[src/rtl/uart_frame_decoder.sv]
// uart_frame_decoder: hunts for a start-of-frame marker in a received byte stream,
// then parses LEN, LEN payload bytes and a checksum byte. Payload bytes are forwarded
// through a one-entry registered valid/ready stage; each frame ends with a one-cycle
// status pulse carrying an error code. An inter-byte timeout aborts stalled frames.
module uart_frame_decoder #(
    parameter logic [7:0]  SOF     = 8'hA5,
    parameter int unsigned TIMEOUT = 32'd1_000_000
) (
    input  logic       clk,
    input  logic       nrst,
    input  logic       in_valid,
    input  logic [7:0] in_data,
    output logic       in_ready,
    output logic       out_valid,
    output logic [7:0] out_data,
    output logic       out_last,
    input  logic       out_ready,
    output logic       status_valid,
    output logic [1:0] status_err
);

    localparam logic [1:0] StIdle    = 2'd0;
    localparam logic [1:0] StLen     = 2'd1;
    localparam logic [1:0] StPayload = 2'd2;
    localparam logic [1:0] StChk     = 2'd3;

    localparam logic [1:0] ErrOk      = 2'd0;
    localparam logic [1:0] ErrChk     = 2'd1;
    localparam logic [1:0] ErrLenZero = 2'd2;
    localparam logic [1:0] ErrTimeout = 2'd3;

    // Last counter value before the abort fires; the counter never passes it,
    // which keeps it saturated well below wrap-around.
    localparam logic [31:0] TmoLast = 32'(TIMEOUT - 1);

    logic [1:0]  state_q, state_d;
    logic [7:0]  count_q, count_d;
    logic [7:0]  sum_q, sum_d;
    logic [31:0] tmo_q, tmo_d;
    logic        out_valid_q, out_valid_d;
    logic [7:0]  out_data_q, out_data_d;
    logic        out_last_q, out_last_d;
    logic        status_valid_q, status_valid_d;
    logic [1:0]  status_err_q, status_err_d;

    logic        in_ready_w;
    logic        accept;
    logic [7:0]  sum_next;

    // Input readiness depends only on state and the output register occupancy.
    always_comb begin
        in_ready_w = 1'b1;
        if (state_q == StPayload) begin
            in_ready_w = ~out_valid_q | out_ready;
        end
    end

    assign accept   = in_valid & in_ready_w;
    assign sum_next = sum_q + in_data;

    // Frame parser, output register and timeout next-state logic.
    always_comb begin
        state_d        = state_q;
        count_d        = count_q;
        sum_d          = sum_q;
        tmo_d          = tmo_q;
        out_valid_d    = out_valid_q;
        out_data_d     = out_data_q;
        out_last_d     = out_last_q;
        status_valid_d = 1'b0;
        status_err_d   = status_err_q;

        // A pending payload byte leaves when downstream takes it, even after an abort.
        if (out_valid_q && out_ready) begin
            out_valid_d = 1'b0;
            out_last_d  = 1'b0;
        end

        unique case (state_q)
            StIdle: begin
                tmo_d = '0;
                if (accept && (in_data == SOF)) begin
                    state_d = StLen;
                end
            end
            StLen: begin
                if (accept) begin
                    count_d = in_data;
                    sum_d   = in_data;
                    if (in_data == 8'h00) begin
                        status_valid_d = 1'b1;
                        status_err_d   = ErrLenZero;
                        state_d        = StIdle;
                    end else begin
                        state_d = StPayload;
                    end
                end
            end
            StPayload: begin
                if (accept) begin
                    out_valid_d = 1'b1;
                    out_data_d  = in_data;
                    out_last_d  = (count_q == 8'd1);
                    sum_d       = sum_next;
                    count_d     = count_q - 8'd1;
                    if (count_q == 8'd1) begin
                        state_d = StChk;
                    end
                end
            end
            StChk: begin
                if (accept) begin
                    sum_d          = sum_next;
                    status_valid_d = 1'b1;
                    status_err_d   = (sum_next == 8'h00) ? ErrOk : ErrChk;
                    state_d        = StIdle;
                end
            end
            default: begin
                state_d = StIdle;
            end
        endcase

        // Inter-byte timeout; a byte held off by backpressure does not count as idle.
        if (state_q != StIdle) begin
            if (accept) begin
                tmo_d = '0;
            end else if (in_valid && !in_ready_w) begin
                tmo_d = tmo_q;
            end else if (tmo_q >= TmoLast) begin
                tmo_d          = '0;
                status_valid_d = 1'b1;
                status_err_d   = ErrTimeout;
                state_d        = StIdle;
            end else begin
                tmo_d = tmo_q + 32'd1;
            end
        end
    end

    // State registers with synchronous active-low reset.
    always_ff @(posedge clk) begin
        if (!nrst) begin
            state_q        <= StIdle;
            count_q        <= '0;
            sum_q          <= '0;
            tmo_q          <= '0;
            out_valid_q    <= 1'b0;
            out_data_q     <= '0;
            out_last_q     <= 1'b0;
            status_valid_q <= 1'b0;
            status_err_q   <= '0;
        end else begin
            state_q        <= state_d;
            count_q        <= count_d;
            sum_q          <= sum_d;
            tmo_q          <= tmo_d;
            out_valid_q    <= out_valid_d;
            out_data_q     <= out_data_d;
            out_last_q     <= out_last_d;
            status_valid_q <= status_valid_d;
            status_err_q   <= status_err_d;
        end
    end

    assign in_ready     = in_ready_w;
    assign out_valid    = out_valid_q;
    assign out_data     = out_data_q;
    assign out_last     = out_last_q;
    assign status_valid = status_valid_q;
    assign status_err   = status_err_q;

endmodule

[config.mk]
export PLATFORM = asap7
export DESIGN_NAME = uart_frame_decoder
export DESIGN_NICKNAME = d
export VERILOG_FILES = /design/src/rtl/uart_frame_decoder.sv
export SDC_FILE = /design/constraint.sdc
export NUM_CORES = 1
export LEC_CHECK = 0
export BUFFER_PORTS_ARGS = -buffer_cell BUFx2_ASAP7_75t_R
export CAP_MARGIN = 20
export CORE_MARGIN = 1.5
export CORE_UTILIZATION = 40
export CORNER = TC
export CTS_BUF_LIST = BUFx8_ASAP7_75t_R
export CTS_CLUSTER_DIAMETER = 40
export DETAILED_ROUTE_END_ITERATION = 12
export PLACE_DENSITY = 0.56
export SLEW_MARGIN = 20
export SYNTH_ARGS = -nofsm -noshare
export SYNTH_HDL_FRONTEND = slang
export SYNTH_SLANG_ARGS = --single-unit
[constraint.sdc]
# times in ps, capacitances in fF
create_clock -name clk -period 369 [get_ports clk]
set_input_delay 73.8 -clock clk [delete_from_list [all_inputs] [get_ports clk]]
set_output_delay 73.8 -clock clk [all_outputs]
set_load 0.5 [all_outputs]
==> run_results.csv, run 1 <==
group,metric,value,unit
outcome,status,"finished, final reports clean",
cts,clkSlewWorstSetupHoldPaths,20,ps
detailed_routing,drtPass1Iterations,4,
timing,min_period,340,ps
global_route,gr-usage-all-layers,6.21,%
detailed_routing,first_iter_violations,95,
timing,rsz0062_at_grt,"false",
logic_synthesis,synthFlopType,"DFFHQNx1",
detailed_routing,antenna_left,0,
logic_synthesis,ys_top_cells_by_area,"DFFHQNx1 33%, OA211x2 7.1%, NAND2x1 5.1%, AND3x1 4.9%, INVx1 3.9%",
layout,diodes,0,
logic_synthesis,seq_area_frac_synth,33.5,%
cts,ctsResizeCount,0,
cts,clock_sinks,51,
placement,place_congestion,0.549,
pwr,p_leak,50.0,nW
floorplan,die_y,13.5,µm
layout,layout.nets,401,
logic_synthesis,synth-seq-cells,51,
floorplan,io-pin-count,26,
floorplan,num_rows,38,
global_route,grt-ovfl-total,0,
logic_synthesis,synth_cell_types,38,
logic_synthesis,synth_area,44.4,µm²
layout,fin_util,46.3,%
timing,maxSlewHeadroom,69.9,%
timing,finalSetupTns,0,ps
cts,cts.path.max_buffers,2,
timing,clock.fmax,2940,MHz
setup_path,cp_num_buf_inv,0,
setup_path,cp.arrival,380,ps
timing,final-hold-violation-count,0,
cts,tritoncts,"built",
floorplan,die_w,13.5,µm
cts,worstSkewPairLatency,51,ps
worst_hold_path,hold_end,"out_valid",
cts,postCtsHoldBufs,0,
floorplan,core_area,107,µm²
setup_path,r2r-start,"tmo_q[3]",
setup_path,cp_slowest_cell,"DFFHQNx1",
setup_path,worstSetupPathType,"flip-flop to flip-flop",
pwr,power_density,5930,nW/µm²
layout,final_cells,465,
setup_path,reg2reg_to,"tmo_q[18]",
worst_hold_path,min_path_type,"primary input to flip-flop",
worst_hold_path,hold_depth,3,
logic_synthesis,synth_top_area_share,33.5,%
cts,cts_buffers,5,
detailed_routing,num_vias,3227,
logic_synthesis,ys_warn_count,1,
logic_synthesis,synthesis.nets,371,
logic_synthesis,yosysMostFrequentCell,"DFFHQNx1",
setup_path,rrSetupSlack,29,ps
detailed_routing,vias_per_cell,6.94,
setup_path,rr_worst_depth,7,
setup_path,start_kind,"flip-flop",
global_route,grt_max_degree,32,
placement,hpwlAfterDp,673,µm
placement,place_area,48.4,µm²
timing,setup_viol,0,
layout,area_growth,12.1,%
layout,final_cell_area,49.8,µm²
cts,htreeDepth,2,
floorplan,dieArea,183,µm²
detailed_routing,wl,908,µm
setup_path,max_stage_delay,63,ps
setup_path,cp.required,408,ps
placement,dp_cells,457,
global_route,grt_pass1_wl,1450,µm
timing,fin_skew,3.37,ps
timing,worst_slew_pin_slew,96.2,ps
pwr,irDropWorstVdd,0.00439,V
floorplan,start_util,41.3,%
timing,slew_violations,0,
global_route,grt_pass1_vias,2891,
cts,cts_setup_buffers,0,
layout,drive_gt1_share,41.6,%
setup_path,cp_top_family,"simple AND/OR/NAND/NOR gates",
detailed_routing,drc,0,
logic_synthesis,syn_area_per_cell,0.124,µm²
logic_synthesis,synth_top_cells_by_count,"51 x DFFHQNx1, 40 x INVx1, 27 x OA211x2",
setup_path,critical_path.endpoint_type,"flip-flop",
setup_path,path_cells,"OR4x1 > OR2x2 > OR4x2 > OR5x1 > OR3x1 > NAND2x1 > OA211x2",
setup_path,crit_fanout,5,
logic_synthesis,synthCells,358,
detailed_routing,wl_per_cell,1.95,µm
placement,port_buffers,25,
worst_hold_path,hold_start,"out_ready",
logic_synthesis,postSynth.asyncResetShare,0,%
flow_run,cap_violations,0,
timing,finalCritPeriodShare,92.2,%
cts,ctsRootBufferMaster,"BUFx8",
logic_synthesis,yosysTopAreaCell,"DFFHQNx1",
[worst max-delay path by stage]
stage / end / slack, ps / cells after the start / start
2_1_floorplan: status_err[0] / 17 / 8 / in_data[0]
3_3_place_gp: status_err[0] / 14 / 8 / in_data[1]
3_5_place_dp: status_err[0] / 11 / 8 / in_data[1]
4_1_cts: tmo_q[18] / 30 / 7 / tmo_q[3]
5_1_grt: tmo_q[18] / 20 / 7 / tmo_q[3]
6_report: tmo_q[18] / 29 / 7 / tmo_q[3]
[layout make-up]
class                           instances  area, µm²
Timing Repair Buffer                   40       3.13
Inverter                               42       1.87
Clock buffer                            5      0.875
Sequential cell                        51       14.9
Clock inverter                          3      0.481
Multi-Input combinational cell        248       26.3
Tap cell                               76       2.22
Fill cell                             571       57.7
[registers in the layout, indices dropped and copies added (netlist names)]
signal,count
tmo_q,20
count_q,8
out_data,8
sum_q,8
state_q,2
status_err,2
out_last,1
out_valid,1
status_valid,1
[where the power goes]
part | internal (mW) | switching, mW
clock network | 0.0509 | 0.0607
logic | 0.00863 | 0.0118
registers | 0.163 | 0.0000923
total | 0.223 | 0.0726
[through the flow]
step	power [mW]	setup WS, ps	hold slack (ps)
4_1_cts	0.298	29.9	61.1
2_1_floorplan	0.184	16.7	66.1
3_3_place_gp	0.190	13.7	68.8
5_1_grt	0.304	20.4	60.4
6_report	0.295	28.9	62.4
3_5_place_dp	0.190	10.7	69.8
[logic make-up (layout without fill, tap and decap cells)]
| group | count (synthesis) | in the layout | share of synthesized area, % |
|---|---|---|---|
| xor gates and xnor gates | 18 | 18 | 6.50 |
| buffers and inverters | 59 | 90 | 7.19 |
| AOI/OAI and AO/OA | 95 | 95 | 24.2 |
| DFF | 51 | 51 | 33.5 |
| and+or+nand+nor | 131 | 131 | 27.3 |
| adders and majority gates | 4 | 4 | 1.35 |
[cell usage in the layout, fill, tap and decap left out, types with 2 or more instances in the layout]
cell type and count:
BUFx8 5, AND3x1 25, DFFHQNx1 51, AND2x2 18, OAI22x1 4, AO32x1 4
AOI21x1 5, XNOR2x2 9, XOR2x2 9, BUFx3 15, OA211x2 27, AO21x1 19
INVx2 2, OA22x2 2, OR3x1 12, INVx1 40, AND3x2 3, BUFx2 25
OA21x2 17, NOR2x1 4, AND4x1 7, MAJx2 3, NAND2x1 26, OR2x2 19
OAI21x1 11, AO22x1 2, OR5x1 7, OR4x1 4
[layer usage]
| metal | wire length [µm] | GRT usage (%) | vias to the layer above |
|---|---|---|---|
| M7 | 0 | 0 | - |
| M6 | 0 | 0 | 0 |
| M5 | 20 | 1.66 | 0 |
| M4 | 91 | 2.16 | 19 |
| M3 | 409 | 11.3 | 172 |
| M2 | 387 | 15.3 | 1727 |
| M1 | - | - | 1309 |
[worst min-delay path: stages]
cell	delay (ps)
BUFx2	18
NOR2x2	12
OA21x2	24
Note: power is estimated with default switching activity, not from simulation.
==> run 2, diff against run 1 <==
==> constraint.sdc (replaced) <==
# times in ps, capacitances in fF
create_clock -name clk -period 389 [get_ports clk]
set_input_delay 77.8 -clock clk [delete_from_list [all_inputs] [get_ports clk]]
set_output_delay 77.8 -clock clk [all_outputs]
set_load 0.5 [all_outputs]
==> run_results.csv, run 2 (synthesis results as in run 1) <==
group,metric,value,unit
setup_path,startpoint,"tmo_q[3]",
layout,top_register,"tmo_q",
timing,finalCritPeriodShare,90.1,%
cts,cts_setup_buffers,0,
timing,final-hold-violation-count,0,
cts,postCtsHoldBufs,0,
setup_path,start_kind,"flip-flop",
worst_hold_path,min_path_type,"primary input to flip-flop",
outcome,status,"finished, final reports clean",
layout,fill_cells,561,
floorplan,start_util,41.3,%
cts,ctsRootBufferMaster,"BUFx8",
detailed_routing,drtPass1Iterations,4,
cts,clkSlewWorstSetupHoldPaths,21,ps
pwr,p_leak,49.3,nW
floorplan,core_area,107,µm²
global_route,grt_max_degree,32,
cts,htreeDepth,2,
cts,worstSkewPairLatency,50,ps
detailed_routing,wl,898,µm
global_route,grt_pass1_vias,2946,
layout,largest_reg_flops,20,
cts,ctsResizeCount,0,
timing,fin_skew,3.28,ps
setup_path,cp.required,428,ps
layout,final_cell_area,49.4,µm²
global_route,gr-usage-all-layers,6.03,%
pwr,seqPwrFrac,55.3,%
floorplan,num_rows,38,
pwr,clkPwrFrac,37.8,%
pwr,total_power,279,µW
cts,clock_sinks,51,
timing,rsz0062_at_grt,"false",
timing,slew_violations,0,
setup_path,rr_worst_depth,7,
setup_path,worstSetupPathType,"flip-flop to flip-flop",
layout,multi_input_area,26.3,µm²
timing,maxSlewHeadroom,70.6,%
layout,diodes,0,
placement,hpwlAfterDp,679,µm
detailed_routing,num_vias,3193,
floorplan,dieArea,183,µm²
pwr,p_int,211,µW
floorplan,io-pin-count,26,
layout,fin_util,46.0,%
timing,worst_slew_pin_slew,94.2,ps
setup_path,cp.arrival,389,ps
setup_path,cp-endpoint,"tmo_q[18]",
layout,area_growth,11.3,%
placement,port_buffers,25,
floorplan,die_w,13.5,µm
timing,whs,67.4,ps
layout,drive_gt1_share,41.0,%
timing,min_period,350,ps
global_route,grt_pass1_wl,1440,µm
setup_path,rrSetupSlack,39,ps
cts,cts.path.max_buffers,2,
cts,cts_buffers,5,
setup_path,critical_path.endpoint_type,"flip-flop",
pwr,netSwitchingFraction,24.5,%
detailed_routing,drc,0,
layout,final_common_cell,"DFFHQNx1",
global_route,grt-ovfl-total,0,
detailed_routing,first_iter_violations,73,
floorplan,die_y,13.5,µm
pwr,irDropWorstVdd,0.00297,V
setup_path,reg2reg_to,"tmo_q[18]",
setup_path,crit_fanout,6,
timing,clock.fmax,2850,MHz
detailed_routing,wl_per_cell,1.95,µm
timing,setup_viol,0,
pwr,power.switching,68.6,µW
layout,layout.nets,397,
cts,tritoncts,"built",
timing,finalSetupTns,0,ps
setup_path,r2r-start,"tmo_q[3]",
detailed_routing,antenna_left,0,
flow_run,cap_violations,0,
placement,place_area,48.1,µm²
placement,place_congestion,0.552,
pwr,comb_power_share,6.9,%
pwr,power_density,5650,nW/µm²
layout,regArea,14.9,µm²
detailed_routing,vias_per_cell,6.93,
layout,layout_common_cells,"51 x DFFHQNx1, 40 x INVx1, 27 x OA211x2",
## run 2: critical path: stages, from the launching register on
cell	delay, ps
DFFHQNx1	63
OR4x1	44
OR2x2	29
OR4x2	51
OR5x1	69
OR3x1	41
NAND2x1	12
OA211x2	27
## run 2: layout make-up
type / instances / area share, %
clock buffers: 5 / 1.77
well taps: 76 / 4.48
clock inverters: 3 / 0.973
inverters: 42 / 3.78
repair buffers: 36 / 5.63
flip-flops and latches: 51 / 30.1
multi-input cells: 248 / 53.3
## run 2: worst min-delay path by stage
stage | startpoint | to | slack, ps | cells past startpoint
after global placement | tmo_q[2] | tmo_q[2] | 69 | 2
final | out_ready | out_valid | 67 | 3
after global routing | out_ready | out_valid | 68 | 3
after detailed placement | tmo_q[2] | tmo_q[2] | 69 | 2
after CTS | out_ready | out_valid | 67 | 3
after floorplan | tmo_q[2] | tmo_q[2] | 66 | 2
## run 2: per-stage QoR
stage / instances / setup WS [ps]
2_1_floorplan: 358 / 32.7
3_3_place_gp: 453 / 24.0
3_5_place_dp: 453 / 22.1
4_1_cts: 461 / 38.3
5_1_grt: 461 / 27.0
6_report: 461 / 38.6
## run 2: routing by layer
layer,track usage (%),wire length [µm],share of wire (%)
M2,14.8,384,43
M3,11.7,421,47
M4,1.57,74,8.2
M5,1.17,17,1.9
M6,0,0,0
M7,0,0,0
## run 2: power by group through the flow
stage	clock network (mW)	registers (mW)	logic, mW
floorplan	0	0.161	0.0131
global placement	0	0.161	0.0192
detailed placement	0	0.161	0.0192
CTS	0.108	0.155	0.0193
global route	0.111	0.154	0.0202
finish	0.106	0.155	0.0192
==> run 3, diff against run 2 <==
--- a/config.mk
+++ b/config.mk
@@ -5,15 +5,15 @@
 export SDC_FILE = /design/constraint.sdc
 export NUM_CORES = 1
 export LEC_CHECK = 0
-export BUFFER_PORTS_ARGS = -buffer_cell BUFx2_ASAP7_75t_R
 export CAP_MARGIN = 20
 export CORE_MARGIN = 1.5
 export CORE_UTILIZATION = 40
 export CORNER = TC
 export CTS_BUF_LIST = BUFx8_ASAP7_75t_R
-export CTS_CLUSTER_DIAMETER = 40
+export CTS_CLUSTER_DIAMETER = 25
 export DETAILED_ROUTE_END_ITERATION = 12
-export PLACE_DENSITY = 0.56
+export DONT_BUFFER_PORTS = 1
+export PLACE_DENSITY = 0.54
 export SLEW_MARGIN = 20
 export SYNTH_ARGS = -nofsm -noshare
 export SYNTH_HDL_FRONTEND = slang
==> run_results.csv, run 3 (synthesis results as in run 1) <==
group,metric,value,unit
outcome,status,"finished, final reports clean",
timing,finalSetupTns,0,ps
layout,layout.nets,365,
placement,dp_slack,39.2,ps
worst_hold_path,hold_depth,1,
cts,cts_setup_buffers,0,
cts,clock_sinks,51,
setup_path,cp.arrival,388,ps
layout,top_register,"tmo_q",
layout,multi_input_area,26.3,µm²
cts,cts_buffers,5,
layout,regArea,14.9,µm²
placement,port_buffers,0,
detailed_routing,wl_m3,396,µm
detailed_routing,wl_per_cell,2.09,µm
pwr,p_leak,46.0,nW
setup_path,cp.required,429,ps
setup_path,cp_num_buf_inv,0,
cts,worstSkewPairLatency,51,ps
placement,hpwlAfterDp,654,µm
setup_path,cp_top_family,"simple AND/OR/NAND/NOR gates",
timing,maxSlewHeadroom,71.1,%
floorplan,die_w,13.5,µm
cts,ctsResizeCount,0,
placement,place_area,45.6,µm²
floorplan,die_y,13.5,µm
cts,cts.path.max_buffers,2,
floorplan,start_util,41.3,%
layout,area_growth,5.98,%
global_route,grt_pass1_wl,1410,µm
layout,diodes,0,
timing,layout_setup_ws,40.9,ps
placement,place_congestion,0.546,
detailed_routing,wl_m2,394,µm
detailed_routing,antenna_left,0,
detailed_routing,num_vias,3088,
layout,fill_cells,563,
setup_path,start_kind,"flip-flop",
worst_hold_path,hold_end,"sum_q[2]",
detailed_routing,first_iter_violations,93,
setup_path,rr_worst_depth,7,
cts,ctsRootBufferMaster,"BUFx8",
detailed_routing,vias_per_cell,7.20,
setup_path,crit_fanout,6,
timing,clock.fmax,2870,MHz
cts,postCtsHoldBufs,0,
layout,drive_gt1_share,35.7,%
global_route,gr-usage-all-layers,6.01,%
detailed_routing,dr_wl_m4,83,µm
cts,htreeDepth,2,
global_route,grt-ovfl-total,0,
global_route,grt_max_degree,33,
worst_hold_path,min_path_type,"primary input to flip-flop",
timing,finalCritPeriodShare,89.5,%
setup_path,cp_slowest_cell,"OR5x1",
pwr,irDropWorstVdd,0.00273,V
timing,fin_skew,3.44,ps
layout,largest_reg_flops,20,
timing,slew_violations,0,
setup_path,path_cells,"OR4x1 > OR2x2 > OR4x2 > OR5x1 > OR3x1 > NAND2x1 > OA211x2",
detailed_routing,wl,897,µm
timing,min_period,348,ps
setup_path,r2r-start,"tmo_q[3]",
setup_path,critical_path.endpoint_type,"flip-flop",
flow_run,cap_violations,0,
setup_path,max_stage_delay,68,ps
timing,worst_slew_pin_slew,92.4,ps
layout,final_common_cell,"DFFHQNx1",
detailed_routing,drc,0,
floorplan,io-pin-count,26,
timing,setup_viol,0,
cts,clkSlewWorstSetupHoldPaths,21,ps
setup_path,rrSetupSlack,41,ps
detailed_routing,drtPass1Iterations,3,
worst_hold_path,hold_start,"nrst",
setup_path,reg2reg_to,"tmo_q[18]",
pwr,power_density,5840,nW/µm²
floorplan,num_rows,38,
layout,final_cell_area,47.0,µm²
floorplan,core_area,107,µm²
cts,tritoncts,"built",
layout,layout_common_cells,"51 x DFFHQNx1, 40 x INVx1, 27 x OA211x2",
global_route,grt_pass1_vias,2847,
timing,rsz0062_at_grt,"false",
setup_path,worstSetupPathType,"flip-flop to flip-flop",
floorplan,dieArea,183,µm²
timing,final-hold-violation-count,0,
==> run 3: cell types whose count changed in the layout (fill, tap and decap cells not counted), sizes merged <==
cell / before / now
BUF: 41 / 9
==> run 3: power breakdown <==
group	switching [mW]	internal, mW	total (mW)	leakage (nW)
clock	0.0598	0.0496	0.109	1.62
sequential	0.0000880	0.154	0.155	11.1
combinational	0.00516	0.00540	0.0106	33.2
total	0.0651	0.209	0.275	46.0
==> run 3: final cells by class <==
cell class                      count  share of cell area [%]
Clock buffer                        5                    1.86
Sequential cell                    51                    31.6
Clock inverter                      3                    1.15
Timing Repair Buffer                4                   0.744
Tap cell                           76                    4.71
Multi-Input combinational cell    248                    56.0
Inverter                           42                    3.97
==> run 3: worst max path at each step <==
stage,start,endpoint,slack [ps],depth (start not counted)
global placement,tmo_q[3],tmo_q[18],41,7
finish,tmo_q[3],tmo_q[18],41,7
detailed placement,tmo_q[3],tmo_q[18],39,7
CTS,tmo_q[3],tmo_q[18],41,7
floorplan,in_data[0],status_err[0],33,8
global route,tmo_q[3],tmo_q[18],31,7
==> run 3: through the flow <==
| stage | power, mW | util (%) | hold WS [ps] | cells |
|---|---|---|---|---|
| after CTS | 0.278 | 43.8 | 28.2 | 429 |
| after floorplan | 0.174 | - | 66.1 | 358 |
| after global routing | 0.282 | 43.8 | 29.1 | 429 |
| after global placement | 0.172 | 42.5 | 67.9 | 421 |
| after detailed placement | 0.172 | 42.5 | 68.3 | 421 |
| final | 0.275 | 43.8 | 30.4 | 429 |
==> run 3: layer usage <==
metal	vias up	global-route usage [%]	share of wire [%]
M2	1698	14.5	44
M4	16	2.19	9.3
M3	135	11.2	44
M1	1237	-	-
M5	2	1.55	2.5
M6	0	0	0
M7	-	0	0
